$ cat config.mk
export PLATFORM = asap7
export DESIGN_NAME = sw_debounce_hex_flat
export DESIGN_NICKNAME = d
export VERILOG_FILES = /design/src/rtl/sw_debounce_hex_if.sv /design/src/rtl/sw_debounce_hex.sv /design/src/flat_wrapper.sv
export SDC_FILE = /design/constraint.sdc
export NUM_CORES = 1
export LEC_CHECK = 0
export BUFFER_PORTS_ARGS = -buffer_cell BUFx2_ASAP7_75t_R
export CORE_UTILIZATION = 40
export CORNER = TC
export CTS_BUF_LIST = BUFx4_ASAP7_75t_R
export CTS_CLUSTER_SIZE = 14
export DETAILED_ROUTE_END_ITERATION = 8
export GPL_TIMING_DRIVEN = 0
export PLACE_DENSITY = 0.57
export SLEW_MARGIN = 20
export SYNTH_ARGS = -nofsm -noshare
export SYNTH_HDL_FRONTEND = slang
export SYNTH_SLANG_ARGS = --single-unit
$ cat constraint.sdc
# times in ps, capacitances in fF
create_clock -name MAX10_CLK1_50 -period 470 [get_ports MAX10_CLK1_50]
set_clock_uncertainty 10 [all_clocks]
set_input_delay 23.5 -clock MAX10_CLK1_50 [delete_from_list [all_inputs] [get_ports MAX10_CLK1_50]]
set_output_delay 23.5 -clock MAX10_CLK1_50 [all_outputs]
set_load 1 [all_outputs]
$ cat src/rtl/sw_debounce_hex_if.sv
// Switch-conditioning bus between the raw DE10-Lite switches and the HEX0 display stage.
// Carries the raw switches in and the debounced levels, change strobe and segment drive out.
interface sw_debounce_hex_if #(
  parameter int unsigned N_SW = 10
);
  logic [N_SW-1:0] SW;
  logic [N_SW-1:0] SW_DB;
  logic            CHG;
  logic [7:0]      HEX0;

  modport master (
    output SW,
    input  SW_DB,
    input  CHG,
    input  HEX0
  );

  modport slave (
    input  SW,
    output SW_DB,
    output CHG,
    output HEX0
  );
endinterface

$ cat src/rtl/sw_debounce_hex.sv
// Per-bit two-flop synchroniser and debouncer for the slide switches, with a change strobe
// and HEX0 drive. Define SW_DEBOUNCE_HEX_DECODE_EN to show SW_DB[3:0] as an active-low hex glyph.
module sw_debounce_hex #(
  parameter int unsigned N_SW            = 10,
  parameter int unsigned DEBOUNCE_CYCLES = 500000,
  parameter int unsigned CNT_W           = 19
) (
  input  logic              MAX10_CLK1_50,
  input  logic              RESET_N,
  sw_debounce_hex_if.slave  io
);

  localparam logic [CNT_W-1:0] CntLast = CNT_W'(DEBOUNCE_CYCLES - 1);
  localparam int unsigned      RawW    = (N_SW < 8) ? N_SW : 8;
  localparam int unsigned      NibW    = (N_SW < 4) ? N_SW : 4;

  logic [N_SW-1:0]  sync1_q, sync1_d;
  logic [N_SW-1:0]  sync2_q, sync2_d;
  logic [N_SW-1:0]  db_q, db_d;
  logic [CNT_W-1:0] cnt_q [N_SW];
  logic [CNT_W-1:0] cnt_d [N_SW];
  logic             chg_q, chg_d;
  logic [7:0]       hex;

  // Counter only runs while the synchronised level disagrees with the accepted one, so any
  // return to the old level (bounce) zeroes it and timing restarts from the last transition.
  always_comb begin
    sync1_d = io.SW;
    sync2_d = sync1_q;
    db_d    = db_q;
    for (int i = 0; i < N_SW; i++) begin
      cnt_d[i] = '0;
      if (sync2_q[i] != db_q[i]) begin
        if (cnt_q[i] == CntLast) begin
          db_d[i] = sync2_q[i];
        end else begin
          cnt_d[i] = cnt_q[i] + CNT_W'(1);
        end
      end
    end
    chg_d = |(db_d ^ db_q);
  end

  always_ff @(posedge MAX10_CLK1_50 or negedge RESET_N) begin
    if (!RESET_N) begin
      sync1_q <= '0;
      sync2_q <= '0;
      db_q    <= '0;
      chg_q   <= 1'b0;
      for (int i = 0; i < N_SW; i++) begin
        cnt_q[i] <= '0;
      end
    end else begin
      sync1_q <= sync1_d;
      sync2_q <= sync2_d;
      db_q    <= db_d;
      chg_q   <= chg_d;
      for (int i = 0; i < N_SW; i++) begin
        cnt_q[i] <= cnt_d[i];
      end
    end
  end

`ifdef SW_DEBOUNCE_HEX_DECODE_EN
  logic [3:0] nib;

  // Active-low segments, bit0=a .. bit6=g; bit7 (DP) held off.
  always_comb begin
    nib = 4'(db_q[NibW-1:0]);
    hex = 8'hFF;
    unique case (nib)
      4'h0: hex = 8'hC0;
      4'h1: hex = 8'hF9;
      4'h2: hex = 8'hA4;
      4'h3: hex = 8'hB0;
      4'h4: hex = 8'h99;
      4'h5: hex = 8'h92;
      4'h6: hex = 8'h82;
      4'h7: hex = 8'hF8;
      4'h8: hex = 8'h80;
      4'h9: hex = 8'h90;
      4'hA: hex = 8'h88;
      4'hB: hex = 8'h83;
      4'hC: hex = 8'hC6;
      4'hD: hex = 8'hA1;
      4'hE: hex = 8'h86;
      4'hF: hex = 8'h8E;
    endcase
  end
`else
  always_comb begin
    hex = 8'(db_q[RawW-1:0]);
  end
`endif

  assign io.SW_DB = db_q;
  assign io.CHG   = chg_q;
  assign io.HEX0  = hex;

endmodule
$ cat src/flat_wrapper.sv
// flat-port wrapper written by rule: the top's interface ports become plain ports
module sw_debounce_hex_flat 
#(
  parameter int unsigned N_SW            = 10,
  parameter int unsigned DEBOUNCE_CYCLES = 500000,
  parameter int unsigned CNT_W           = 19
)
  (MAX10_CLK1_50, RESET_N, io_SW, io_SW_DB, io_CHG, io_HEX0);
  sw_debounce_hex_if #(.N_SW(N_SW)) io_i ();
  input  logic MAX10_CLK1_50;
  input  logic RESET_N;
  input wire logic [$bits(io_i.SW)-1:0] io_SW;
  output wire logic [$bits(io_i.SW_DB)-1:0] io_SW_DB;
  output wire logic [$bits(io_i.CHG)-1:0] io_CHG;
  output wire logic [$bits(io_i.HEX0)-1:0] io_HEX0;
  assign io_i.SW = io_SW;
  assign io_SW_DB = io_i.SW_DB;
  assign io_CHG = io_i.CHG;
  assign io_HEX0 = io_i.HEX0;
  sw_debounce_hex #(.N_SW(N_SW), .DEBOUNCE_CYCLES(DEBOUNCE_CYCLES), .CNT_W(CNT_W)) u_core (.MAX10_CLK1_50(MAX10_CLK1_50), .RESET_N(RESET_N), .io(io_i));
endmodule
==> results.md, run 1 <==
* Status: finished clean
* CP cell instances: OR5x1, BUFx3, OR5x1, OR3x1, OR4x1, XOR2x2, AND2x2
* Unrepaired setup endpoints after global routing: false
* Pre-CTS setup slack at ~74 ps
* Worst-Margin Slew at 143.9 ps
* Clock-pin slew on the worst setup and hold paths at 18 ps
* Root buf cell: BUFx4
* Die W at roughly 21 um
* Sink Count at 221
* Vias at 9,536
* Area Overhead vs Synth at 19.13%
* Worst r2r src: u_core.cnt_q[57]
* Synthesized instance count at 950
* Slowest stage cell, crit path: DFFASRHQNx1
* Min-delay worst type: in -> async
* CP startpoint: u_core.cnt_q[57]
* TritonCTS clock tree: built
* Routed WL at approximately 2400 um
* ANT nets after route at 0
* Largest net degree at the start of global routing at between 80 and 90
* Tot Pwr at 866.9 uW
* Combinational power share at around 7.5%
* Routed len/inst at about 1.6 um
* Die area at ~460 um^2
* Post-Synthesis Cell Area at around 150 um^2
* Final worst slack at ~66 ps
* Final cell count without fillers at roughly 1,500
* Largest stage delay on the critical path at 76 ps
* Cell taking the most area after synthesis: DFFASRHQNx1
* Most frequent CP cell: OR5x1
* Max transition margin at between 50% and 60%
* Worst EP required at 536 ps
* GPL Wtd Cong at between 0.5 and 0.6
* Crit path max-delay family: simple AND/OR/NAND/NOR gates
* Sw frac at 29.15%
* DPL Wire Length at 1549 um
* PD cells at around 4800 mW/mm^2
* Worst VDD drop at between 1000 and 1500 uV
* Ratio of cells with drive above 1 in the final layout at approximately a quarter
* CTS Buffer Depth at 3
* Pleak at between 0.1 and 0.15 uW
* I/O pin total at 31
* Initial Util at 40.65%
* Vias in the first global route at 8,963
* Setup CP Type: reg -> reg
* Pint at ~610 uW
* Ant. Diodes at 0
* Post-synth top area share at 55.45%
* Netlist cell types at 27
* Flop pwr share at 39.4%
* Syn_area_per_cell at between 0.15 and 0.2 um^2
* # fillers at roughly 2,000
* DRT Pass-1 Iters at 3
* Num CTS Buffers at 41
* Worst-Skew Late Latency at 96 ps
* Worst-path maximum fanout at 7
* Clk pwr share at between 50 and 60%
* Slew Viols, Final at 0
* Gr usage total at around 6.6%
* Post-placement cell count at ~1,300
* Nets at roughly 1,300
* Top post-synthesis cells by area: DFFASRHQNx1, AND3x1, NAND2x1
* Yosys Warn Count at 1
* Fmax at around 2.5 GHz
* Die Span Y at 21.43 um
* Switching power at ~250 uW
* Max-cap violations at 0
* Setup crit end kind: flip-flop
* Type of origin of the critical path: flip-flop
* GRT overflow at 0
* Remaining DRCs at 0
* H-tree depth at 2
* Fin crit share at a little under nine tenths
* Total core area at between 300 and 400 um^2
* Final setup violation count at 0
* CP Buf/Inv Count at 1
* FF+latch count, synth at 221
* Sequential share of the synthesized area at about 55%
* FP Rows at just over 70
* Setup Total Neg Slack at 0 ps
* First-pass GRT wire length at ~4100 um
* Post-Route Utilization at 48.43%
* DR vias/cell at ~6.4
* Critical Path AT at 470 ps
* Final Hold Fails at 0
* Final worst path period need at 404.2 ps
* DR iter-0 viols at just over 200
* IO Port Bufs at 30
-- flip-flops by register name (all words and copies together) (netlist names) --
register         flops
u_core.io.SW_DB     10
u_core.io.CHG        1
u_core.sync2_q      10
u_core.cnt_q       190
u_core.sync1_q      10
-- worst paths after layout --
check / to / slack, ps / depth (start not counted)
max: u_core.cnt_q[75] / 66 / 7
min: u_core.cnt_q[118] / 12 / 6
max reg2reg: u_core.cnt_q[75] / 66 / 7
min reg2reg: u_core.sync2_q[6] / 33 / 1
max in group asynchronous: u_core.cnt_q[133] / 318 / 7
min in group MAX10_CLK1_50: u_core.sync1_q[2] / 20 / 7
-- per-stage QoR --
step	area (um^2)	hold slack, ps
floorplan	160.7	-7.663
global placement	167.0	18.89
detailed placement	168.0	18.97
CTS	180.0	8.880
global route	180.0	10.38
finish	180.0	11.74
-- cells by family after synthesis --
kind of cell    after synthesis  synth area share (%)
simple gates                524                 31.42
flops                       221                 55.45
buf+inv                      96                 3.214
xor+xnor                     55                 5.877
compound gates               53                 4.005
other cells                   1               0.02895
-- power groups by stage --
stage                     clock, uW  sequential [uW]  combinational, uW
after detailed placement          0              350               55.7
after CTS                       471              341               64.9
after global routing            493              342               69.8
after floorplan                   0              349               37.7
final                           461              341               64.9
after global placement            0              351               52.8
-- layer usage --
metal  routed length [um]  share of wire [%]  global-route usage, %
M7                      0                  0                      0
M6                      0                  0                      0
M5                     86                3.5                  2.312
M4                    141                5.8                  1.755
M3                   1169                 48                  12.73
M2                   1029                 42                  15.81
-- area by class of cell --
type	instances	area, um^2	share of cell area, %
buffer	22	1.618	0.8992
timing repair buffer	97	8.004	4.447
inverter	74	3.237	1.798
sequential	221	83.78	46.55
tie	221	9.667	5.371
multi-input combinational	632	62.40	34.67
clock buffer	68	6.940	3.856
tap	142	4.141	2.301
clock inverter	3	0.1895	0.1053
-- tightest hold or removal path, cell delays in order --
cell,delay [ps]
BUFx2,13
BUFx2,15
BUFx2,16
BUFx8,20
BUFx2,24
BUFx24,33
-- cells in the mapped netlist (all sizes together) --
cell,number
DFFASRHQN,221
XNOR2,10
AO221,1
AOI21,2
OA211,1
AO21,1
XOR2,45
AO32,1
AND2,47
INV,74
AND3,148
OA21,10
OAI21,36
NOR2,16
OR5,24
AND5,6
AND4,26
OR3,70
AO22,1
NAND2,115
OR4,25
TIEHI,1
BUF,22
OR2,47
-- cell usage in the layout (no fill, tap or decap) --
master	n
OR5x1	24
DFFASRHQNx1	221
OR3x1	70
AO21x1	1
TIEHIx1	221
NAND2x1	115
AO221x1	1
INVx2	2
AO22x1	1
BUFx8	2
NOR2x1	16
BUFx2	114
BUFx24	2
AND4x1	26
BUFx3	1
AO32x1	1
AND3x1	147
OA211x2	1
AND3x2	1
OR2x2	47
XOR2x2	45
AND2x2	47
BUFx4	68
AND5x1	6
INVx3	1
AOI21x1	2
OAI21x1	36
XNOR2x1	4
OR4x1	25
INVx1	74
XNOR2x2	6
OA21x2	10
-- what timing repair did --
item / CTS / global route
setup buffers: 0 / 0
hold endpoints to repair: 176 / 0
hold buffers: 65 / 0
(Power assumes the default switching activity.)
==> inputs of run 2 (changes only) <==
--- a/config.mk
+++ b/config.mk
@@ -6,6 +6,8 @@
 export NUM_CORES = 1
 export LEC_CHECK = 0
 export BUFFER_PORTS_ARGS = -buffer_cell BUFx2_ASAP7_75t_R
+export CORE_ASPECT_RATIO = 1.75
+export CORE_MARGIN = 2.5
 export CORE_UTILIZATION = 40
 export CORNER = TC
 export CTS_BUF_LIST = BUFx4_ASAP7_75t_R
==> run 2 against run 1 <==
Effect of this change: routed wire length up 6.7%; worst hold slack worse by 4.7 ps; final cell count is 2.6% higher; fmax down 0.42%; die area up 32%; total power fell by 5.5%; non-clock buffer count fell by 1; first-iteration DRC count is 21% higher; combinational power grew 2%; sequential power about the same; sequential share of layout area shrank 0.14 points; clock power down 11%.
==> results.md, run 2 (synthesis gave the netlist of run 1 again) <==
* Status: finished clean
* Area Overhead vs Synth at 19.48%
* Nets at 1,319 (-0.23%)
* Min-delay worst type: in -> reg
* Setup crit end kind: flip-flop
* Post-placement cell count at 1,391 (+3.5%)
* Post_cts resized at 0
* Die W at 19.69 um (-8.1%)
* H-tree depth at 2 (unchanged)
* First-pass GRT wire length at 4388 um (+6.3%)
* Final setup violation count at 0 (unchanged)
* Post-CTS setup buffers at 0 (unchanged)
* DR iter-0 viols at 249 (+21%)
* GPL Wtd Cong at 0.5131 (-2.9%)
* I/O pin total at 31 (unchanged)
* Biggest register: u_core.cnt_q
* Critical Path AT at 470 ps (about the same)
* Root buf cell: BUFx4
* Pleak at 0.1200 uW (-0.71%)
* Most frequent CP cell: OR5x1
* CTS Buffer Depth at 3 (unchanged)
* Fmax at 2.464 GHz (-0.42%)
* M4 Use GR at 1.635% (-0.12 points)
* Clock-pin slew on the worst setup and hold paths at 18 ps (about the same)
* Vias in the first global route at 9,493 (+5.9%)
* Final cell count without fillers at 1,518 (+2.6%)
* Final worst slack at 64.11 ps (-1.709 ps)
* Combinational power share at 8.0% (+0.5 points)
* Slew Viols, Final at 0 (unchanged)
* Num CTS Buffers at 39 (-4.9%)
* CP Buf/Inv Count at 1 (unchanged)
* DR vias/cell at 6.323 (-1.9%)
* Sw frac at 30.46% (+1.3 points)
* Routed len/inst at 1.706 um (+4.0%)
* Worst-Skew Late Latency at 93 ps (-3 ps)
* DRT Pass-1 Iters at 4 (+1)
* Worst-path maximum fanout at 7 (unchanged)
* Placed cell areas at 169.8 um^2 (+1.1%)
* CTS Hold Bufs at 62 (-4.6%)
* Slowest stage cell, crit path: DFFASRHQNx1
* CP cell instances: OR5x1, BUFx3, OR5x1, OR3x1, OR4x1, XOR2x2, AND2x2
* PD cells at 4536 mW/mm^2 (-5.8%)
* Flop pwr share at 41.7% (+2.3 points)
* Switching power at 249.4 uW (-1.3%)
* Type of origin of the critical path: flip-flop
* Remaining DRCs at 0 (unchanged)
* Final Hold Fails at 0 (unchanged)
* Setup CP Type: reg -> reg
* DPL Wire Length at 1751 um (+13%)
* Final worst path period need at 405.9 ps (+1.709 ps)
* Worst VDD drop at 1564 uV (+13%)
* Crit path max-delay family: simple AND/OR/NAND/NOR gates
* IO Port Bufs at 30 (unchanged)
* Setup Total Neg Slack at 0 ps (unchanged)
* Max FFs per register at 190 (unchanged)
* Die area at 604.7 um^2 (+32%)
* Total core area at 371.4 um^2 (about the same)
* Fin crit share at 86.36% (+0.36 points)
* ANT nets after route at 0 (unchanged)
* Global routing's busiest layer: M3
* M3 usage at 11.64% (-1.1 points)
* Commonest non-fill, non-tap cells in the layout: DFFASRHQNx1, TIEHIx1, AND3x1, NAND2x1, BUFx2
* GRT overflow at 0 (unchanged)
* Unrepaired setup endpoints after global routing: false
* Largest net degree at the start of global routing at 75 (-8.5%)
* Pre-CTS setup slack at 69.61 ps (-4.057 ps)
* Worst-Margin Slew at 128.8 ps (-15.12 ps)
* Sink Count at 221 (unchanged)
* Clk pwr share at 50.3% (-2.8 points)
* Design Area, Final at 180.5 um^2 (+0.30%)
* Gr usage total at 5.223% (-1.4 points)
* GRT M2 Usage at 10.54% (-5.3 points)
* Initial Util at 40.68% (about the same)
* Ant. Diodes at 0 (unchanged)
* Max-cap violations at 0 (unchanged)
* Vias at 9,598 (+0.65%)
* Ratio of cells with drive above 1 in the final layout at 25.49% (-0.45 points)
* Largest stage delay on the critical path at 78 ps (+2 ps)
* FP Rows at 94 (+32%)
* Max transition margin at 59.75% (+4.7 points)
* TritonCTS clock tree: built
* Worst EP required at 535 ps (about the same)
* Routed WL at 2589 um (+6.7%)
* Die Span Y at 30.71 um (+43%)
* Pint at 569.3 uW (-7.3%)
run 2: changes by cell type in the layout (fill, tap and decap cells not counted), sizes merged:
cell  previous run  this run
INV             77        83
BUF            187       173
run 2: stage by stage:
step / util [%] / total power [uW] / hold WS (ps)
after floorplan: - / 386.6 / -7.663
after global placement: 45.33 / 403.6 / 18.96
after detailed placement: 45.71 / 407.3 / 16.46
after CTS: 48.58 / 829.4 / 0.3874
after global routing: 48.60 / 854.5 / 0.4683
final: 48.60 / 818.9 / 6.992
run 2: final timing paths:
path                                   start           endpoint  slack, ps  depth (start not counted)
max in group asynchronous            RESET_N  u_core.cnt_q[132]        258                          8
max                         u_core.cnt_q[57]   u_core.cnt_q[75]         64                          7
max reg2reg                 u_core.cnt_q[57]   u_core.cnt_q[75]         64                          7
min reg2reg                u_core.sync1_q[8]  u_core.sync2_q[8]         35                          1
min in group asynchronous            RESET_N   u_core.cnt_q[83]         13                          6
min                                 io_SW[5]  u_core.sync1_q[5]          7                          6
run 2: cell type report:
type	count	area, um^2
Timing Repair Buffer	96	8.194
Buffer	22	1.618
Multi-Input combinational cell	632	62.40
Clock inverter	9	0.5249
Tap cell	188	5.482
Inverter	74	3.237
Clock buffer	55	5.613
Fill cell	1969	190.9
Sequential cell	221	83.78
Tie cell	221	9.667
run 2: tightest hold or removal path, cell delays in order:
cell   delay, ps
BUFx2         15
BUFx2         17
BUFx2         17
BUFx2         17
BUFx2         17
BUFx2         17
run 2: metal layers:
metal	wire, um	up-vias
M2	938	5553
M4	171	54
M3	1414	260
M1	-	3731
M6	0	0
M5	64	0
M7	0	-
run 2: power by group through the flow:
stage	Combinational (uW)	Sequential (uW)	Clock, uW
3_5_place_dp	57.1	350	0
2_1_floorplan	37.7	349	0
6_report	65.9	341	412
5_1_grt	70.9	342	442
4_1_cts	65.7	341	422
3_3_place_gp	53.0	351	0
==> inputs of run 3 (changes only) <==
--- a/config.mk
+++ b/config.mk
@@ -14,7 +14,7 @@
 export CTS_CLUSTER_SIZE = 14
 export DETAILED_ROUTE_END_ITERATION = 8
 export GPL_TIMING_DRIVEN = 0
-export PLACE_DENSITY = 0.57
+export PLACE_DENSITY = 0.56
 export SLEW_MARGIN = 20
 export SYNTH_ARGS = -nofsm -noshare
 export SYNTH_HDL_FRONTEND = slang
==> run 3 against run 2 <==
Effect of this change: count of clock-buffer cells in the layout is 1 higher; cell area is 0.13% higher; die area stayed put; total power is 0.37% higher; highest routed layer unchanged.
==> results.md, run 3 (synthesis gave the netlist of run 1 again) <==
* Status: finished clean
* Max FFs per register at 190 (unchanged)
* Biggest register: u_core.cnt_q
* Max transition margin at 64.71% (+5.0 points)
* Die Span Y at 30.71 um (unchanged)
* Worst EP required at 536 ps (about the same)
* GPL Wtd Cong at 0.5266 (+2.6%)
* DR WL M4 at 164 um (-4.1%)
* Nets at 1,321 (+0.15%)
* Ratio of cells with drive above 1 in the final layout at 25.54% (+0.056 points)
* Routed len/inst at 1.689 um (-0.99%)
* Pre-CTS setup slack at 70.20 ps (+0.5948 ps)
* Most frequent CP cell: OR5x1
* Worst r2r src: u_core.cnt_q[57]
* Pleak at 0.1203 uW (+0.27%)
* Die W at 19.69 um (unchanged)
* PD cells at 4547 mW/mm^2 (+0.24%)
* R2r endpoint: u_core.cnt_q[75]
* Num CTS Buffers at 39 (unchanged)
* Vias in the first global route at 9,223 (-2.8%)
* Setup CP Type: reg -> reg
* Post-CTS setup buffers at 0 (unchanged)
* Worst VDD drop at 1802 uV (+15%)
* TritonCTS clock tree: built
* Largest stage delay on the critical path at 77 ps (about the same)
* Min-delay worst type: in -> async
* FP Rows at 94 (unchanged)
* IO Port Bufs at 30 (unchanged)
* Setup crit end kind: flip-flop
* Slowest stage cell, crit path: DFFASRHQNx1
* M2 wire length at 968 um (+3.2%)
* WL M3 at 1365 um (-3.5%)
* Max-cap violations at 0 (unchanged)
* Worst-path maximum fanout at 7 (unchanged)
* Fin crit share at 85.80% (-0.56 points)
* Vias at 9,724 (+1.3%)
* Commonest non-fill, non-tap cells in the layout: DFFASRHQNx1, TIEHIx1, AND3x1, NAND2x1, BUFx2
* Total core area at 371.4 um^2 (unchanged)
* Slew Viols, Final at 0 (unchanged)
* Final Hold Fails at 0 (unchanged)
* Sink Count at 221 (unchanged)
* Clock-pin slew on the worst setup and hold paths at 18 ps (about the same)
* DPL Wire Length at 1748 um (-0.18%)
* Unrepaired setup endpoints after global routing: false
* Remaining DRCs at 0 (unchanged)
* DR iter-0 viols at 218 (-12%)
* Final worst slack at 66.74 ps (+2.633 ps)
* Reg2reg path depth at 7 (unchanged)
* Setup Total Neg Slack at 0 ps (unchanged)
* Die area at 604.7 um^2 (unchanged)
* CTS Buffer Depth at 3 (unchanged)
* Final worst path period need at 403.3 ps (-2.633 ps)
* I/O pin total at 31 (unchanged)
* Worst-Margin Slew at 112.9 ps (-15.87 ps)
* CP cell instances: OR5x1, BUFx3, OR5x1, OR3x1, OR4x1, XOR2x2, AND2x2
* Post-placement cell count at 1,391 (unchanged)
* Initial Util at 40.68% (unchanged)
* Root buf cell: BUFx4
* Gr usage total at 5.147% (-0.076 points)
* Final cell count without fillers at 1,519 (+0.066%)
* Ant. Diodes at 0 (unchanged)
* GRT overflow at 0 (unchanged)
* Area Overhead vs Synth at 19.64%
* H-tree depth at 2 (unchanged)
* Critical Path AT at 469 ps (about the same)
* DRT Pass-1 Iters at 3 (-1)
* Final setup violation count at 0 (unchanged)
* Largest net degree at the start of global routing at 61 (-19%)
* DR vias/cell at 6.402 (+1.2%)
* Fmax at 2.480 GHz (+0.65%)
* Routed WL at 2565 um (-0.93%)
* # fillers at 1,956 (-0.66%)
* CTS Hold Bufs at 65 (+4.8%)
* First-pass GRT wire length at 4306 um (-1.9%)
* Type of origin of the critical path: flip-flop
* R2R setup slack at 67 ps (+3 ps)
* ANT nets after route at 0 (unchanged)
* Worst-Skew Late Latency at 94 ps (about the same)
run 3: cell types whose count changed in the layout (fill, tap and decap cells not counted):
cell / previous run / this run
BUFx8: 1 / 2
BUFx2: 113 / 114
INVx2: 9 / 7
BUFx4: 55 / 56
run 3: worst max-delay path by stage:
stage | depth (start not counted) | startpoint | endpoint | slack (ps)
detailed placement | 7 | u_core.cnt_q[57] | u_core.cnt_q[75] | 70
finish | 7 | u_core.cnt_q[57] | u_core.cnt_q[75] | 67
global placement | 1 | RESET_N | u_core.cnt_q[83] | 9
global route | 7 | u_core.cnt_q[57] | u_core.cnt_q[75] | 59
CTS | 7 | u_core.cnt_q[57] | u_core.cnt_q[75] | 66
floorplan | 7 | u_core.cnt_q[57] | u_core.cnt_q[75] | 88
run 3: cell type report:
| type | instances | area [um^2] | share of cell area [%] |
|---|---|---|---|
| inverter | 74 | 3.237 | 1.791 |
| tap | 188 | 5.482 | 3.033 |
| tie | 221 | 9.667 | 5.348 |
| timing repair buffer | 98 | 8.442 | 4.670 |
| clock inverter | 7 | 0.4082 | 0.2259 |
| multi-input combinational | 632 | 62.40 | 34.52 |
| buffer | 22 | 1.618 | 0.8954 |
| sequential | 221 | 83.78 | 46.35 |
| clock buffer | 56 | 5.715 | 3.162 |
run 3: per-layer routing:
metal  global-route usage [%]  share of wire (%)  vias up
M2                      10.76                 38     5654
M1                          -                  -     3733
M7                          0                  0        -
M5                      1.398                2.6        0
M6                          0                  0        0
M4                      1.641                6.4       50
M3                      11.15                 53      287
run 3: report_power, final:
| part | internal (uW) | leakage [uW] | switching (uW) |
|---|---|---|---|
| combinational | 26.8 | 0.0811 | 39.3 |
| sequential | 331 | 0.0322 | 9.86 |
| clock | 214 | 0.00704 | 200 |
run 3: worst max-delay path: cells and delay by family (launching register included):
kind,cells,cell delay [ps]
xor gates and xnor gates,1,36
buffers and inverters,1,26
DFF,1,77
and+or+nand+nor,5,235
run 3: metrics by stage:
step | utilization [%] | hold WS, ps | total power, uW | cell area [um^2]
2_1_floorplan | - | -7.663 | 386.6 | 160.7
3_3_place_gp | 45.33 | 18.99 | 403.6 | 168.4
3_5_place_dp | 45.71 | 19.02 | 407.3 | 169.8
4_1_cts | 48.67 | 4.908 | 831.0 | 180.7
5_1_grt | 48.67 | 2.912 | 855.7 | 180.7
6_report | 48.67 | 7.909 | 821.9 | 180.7
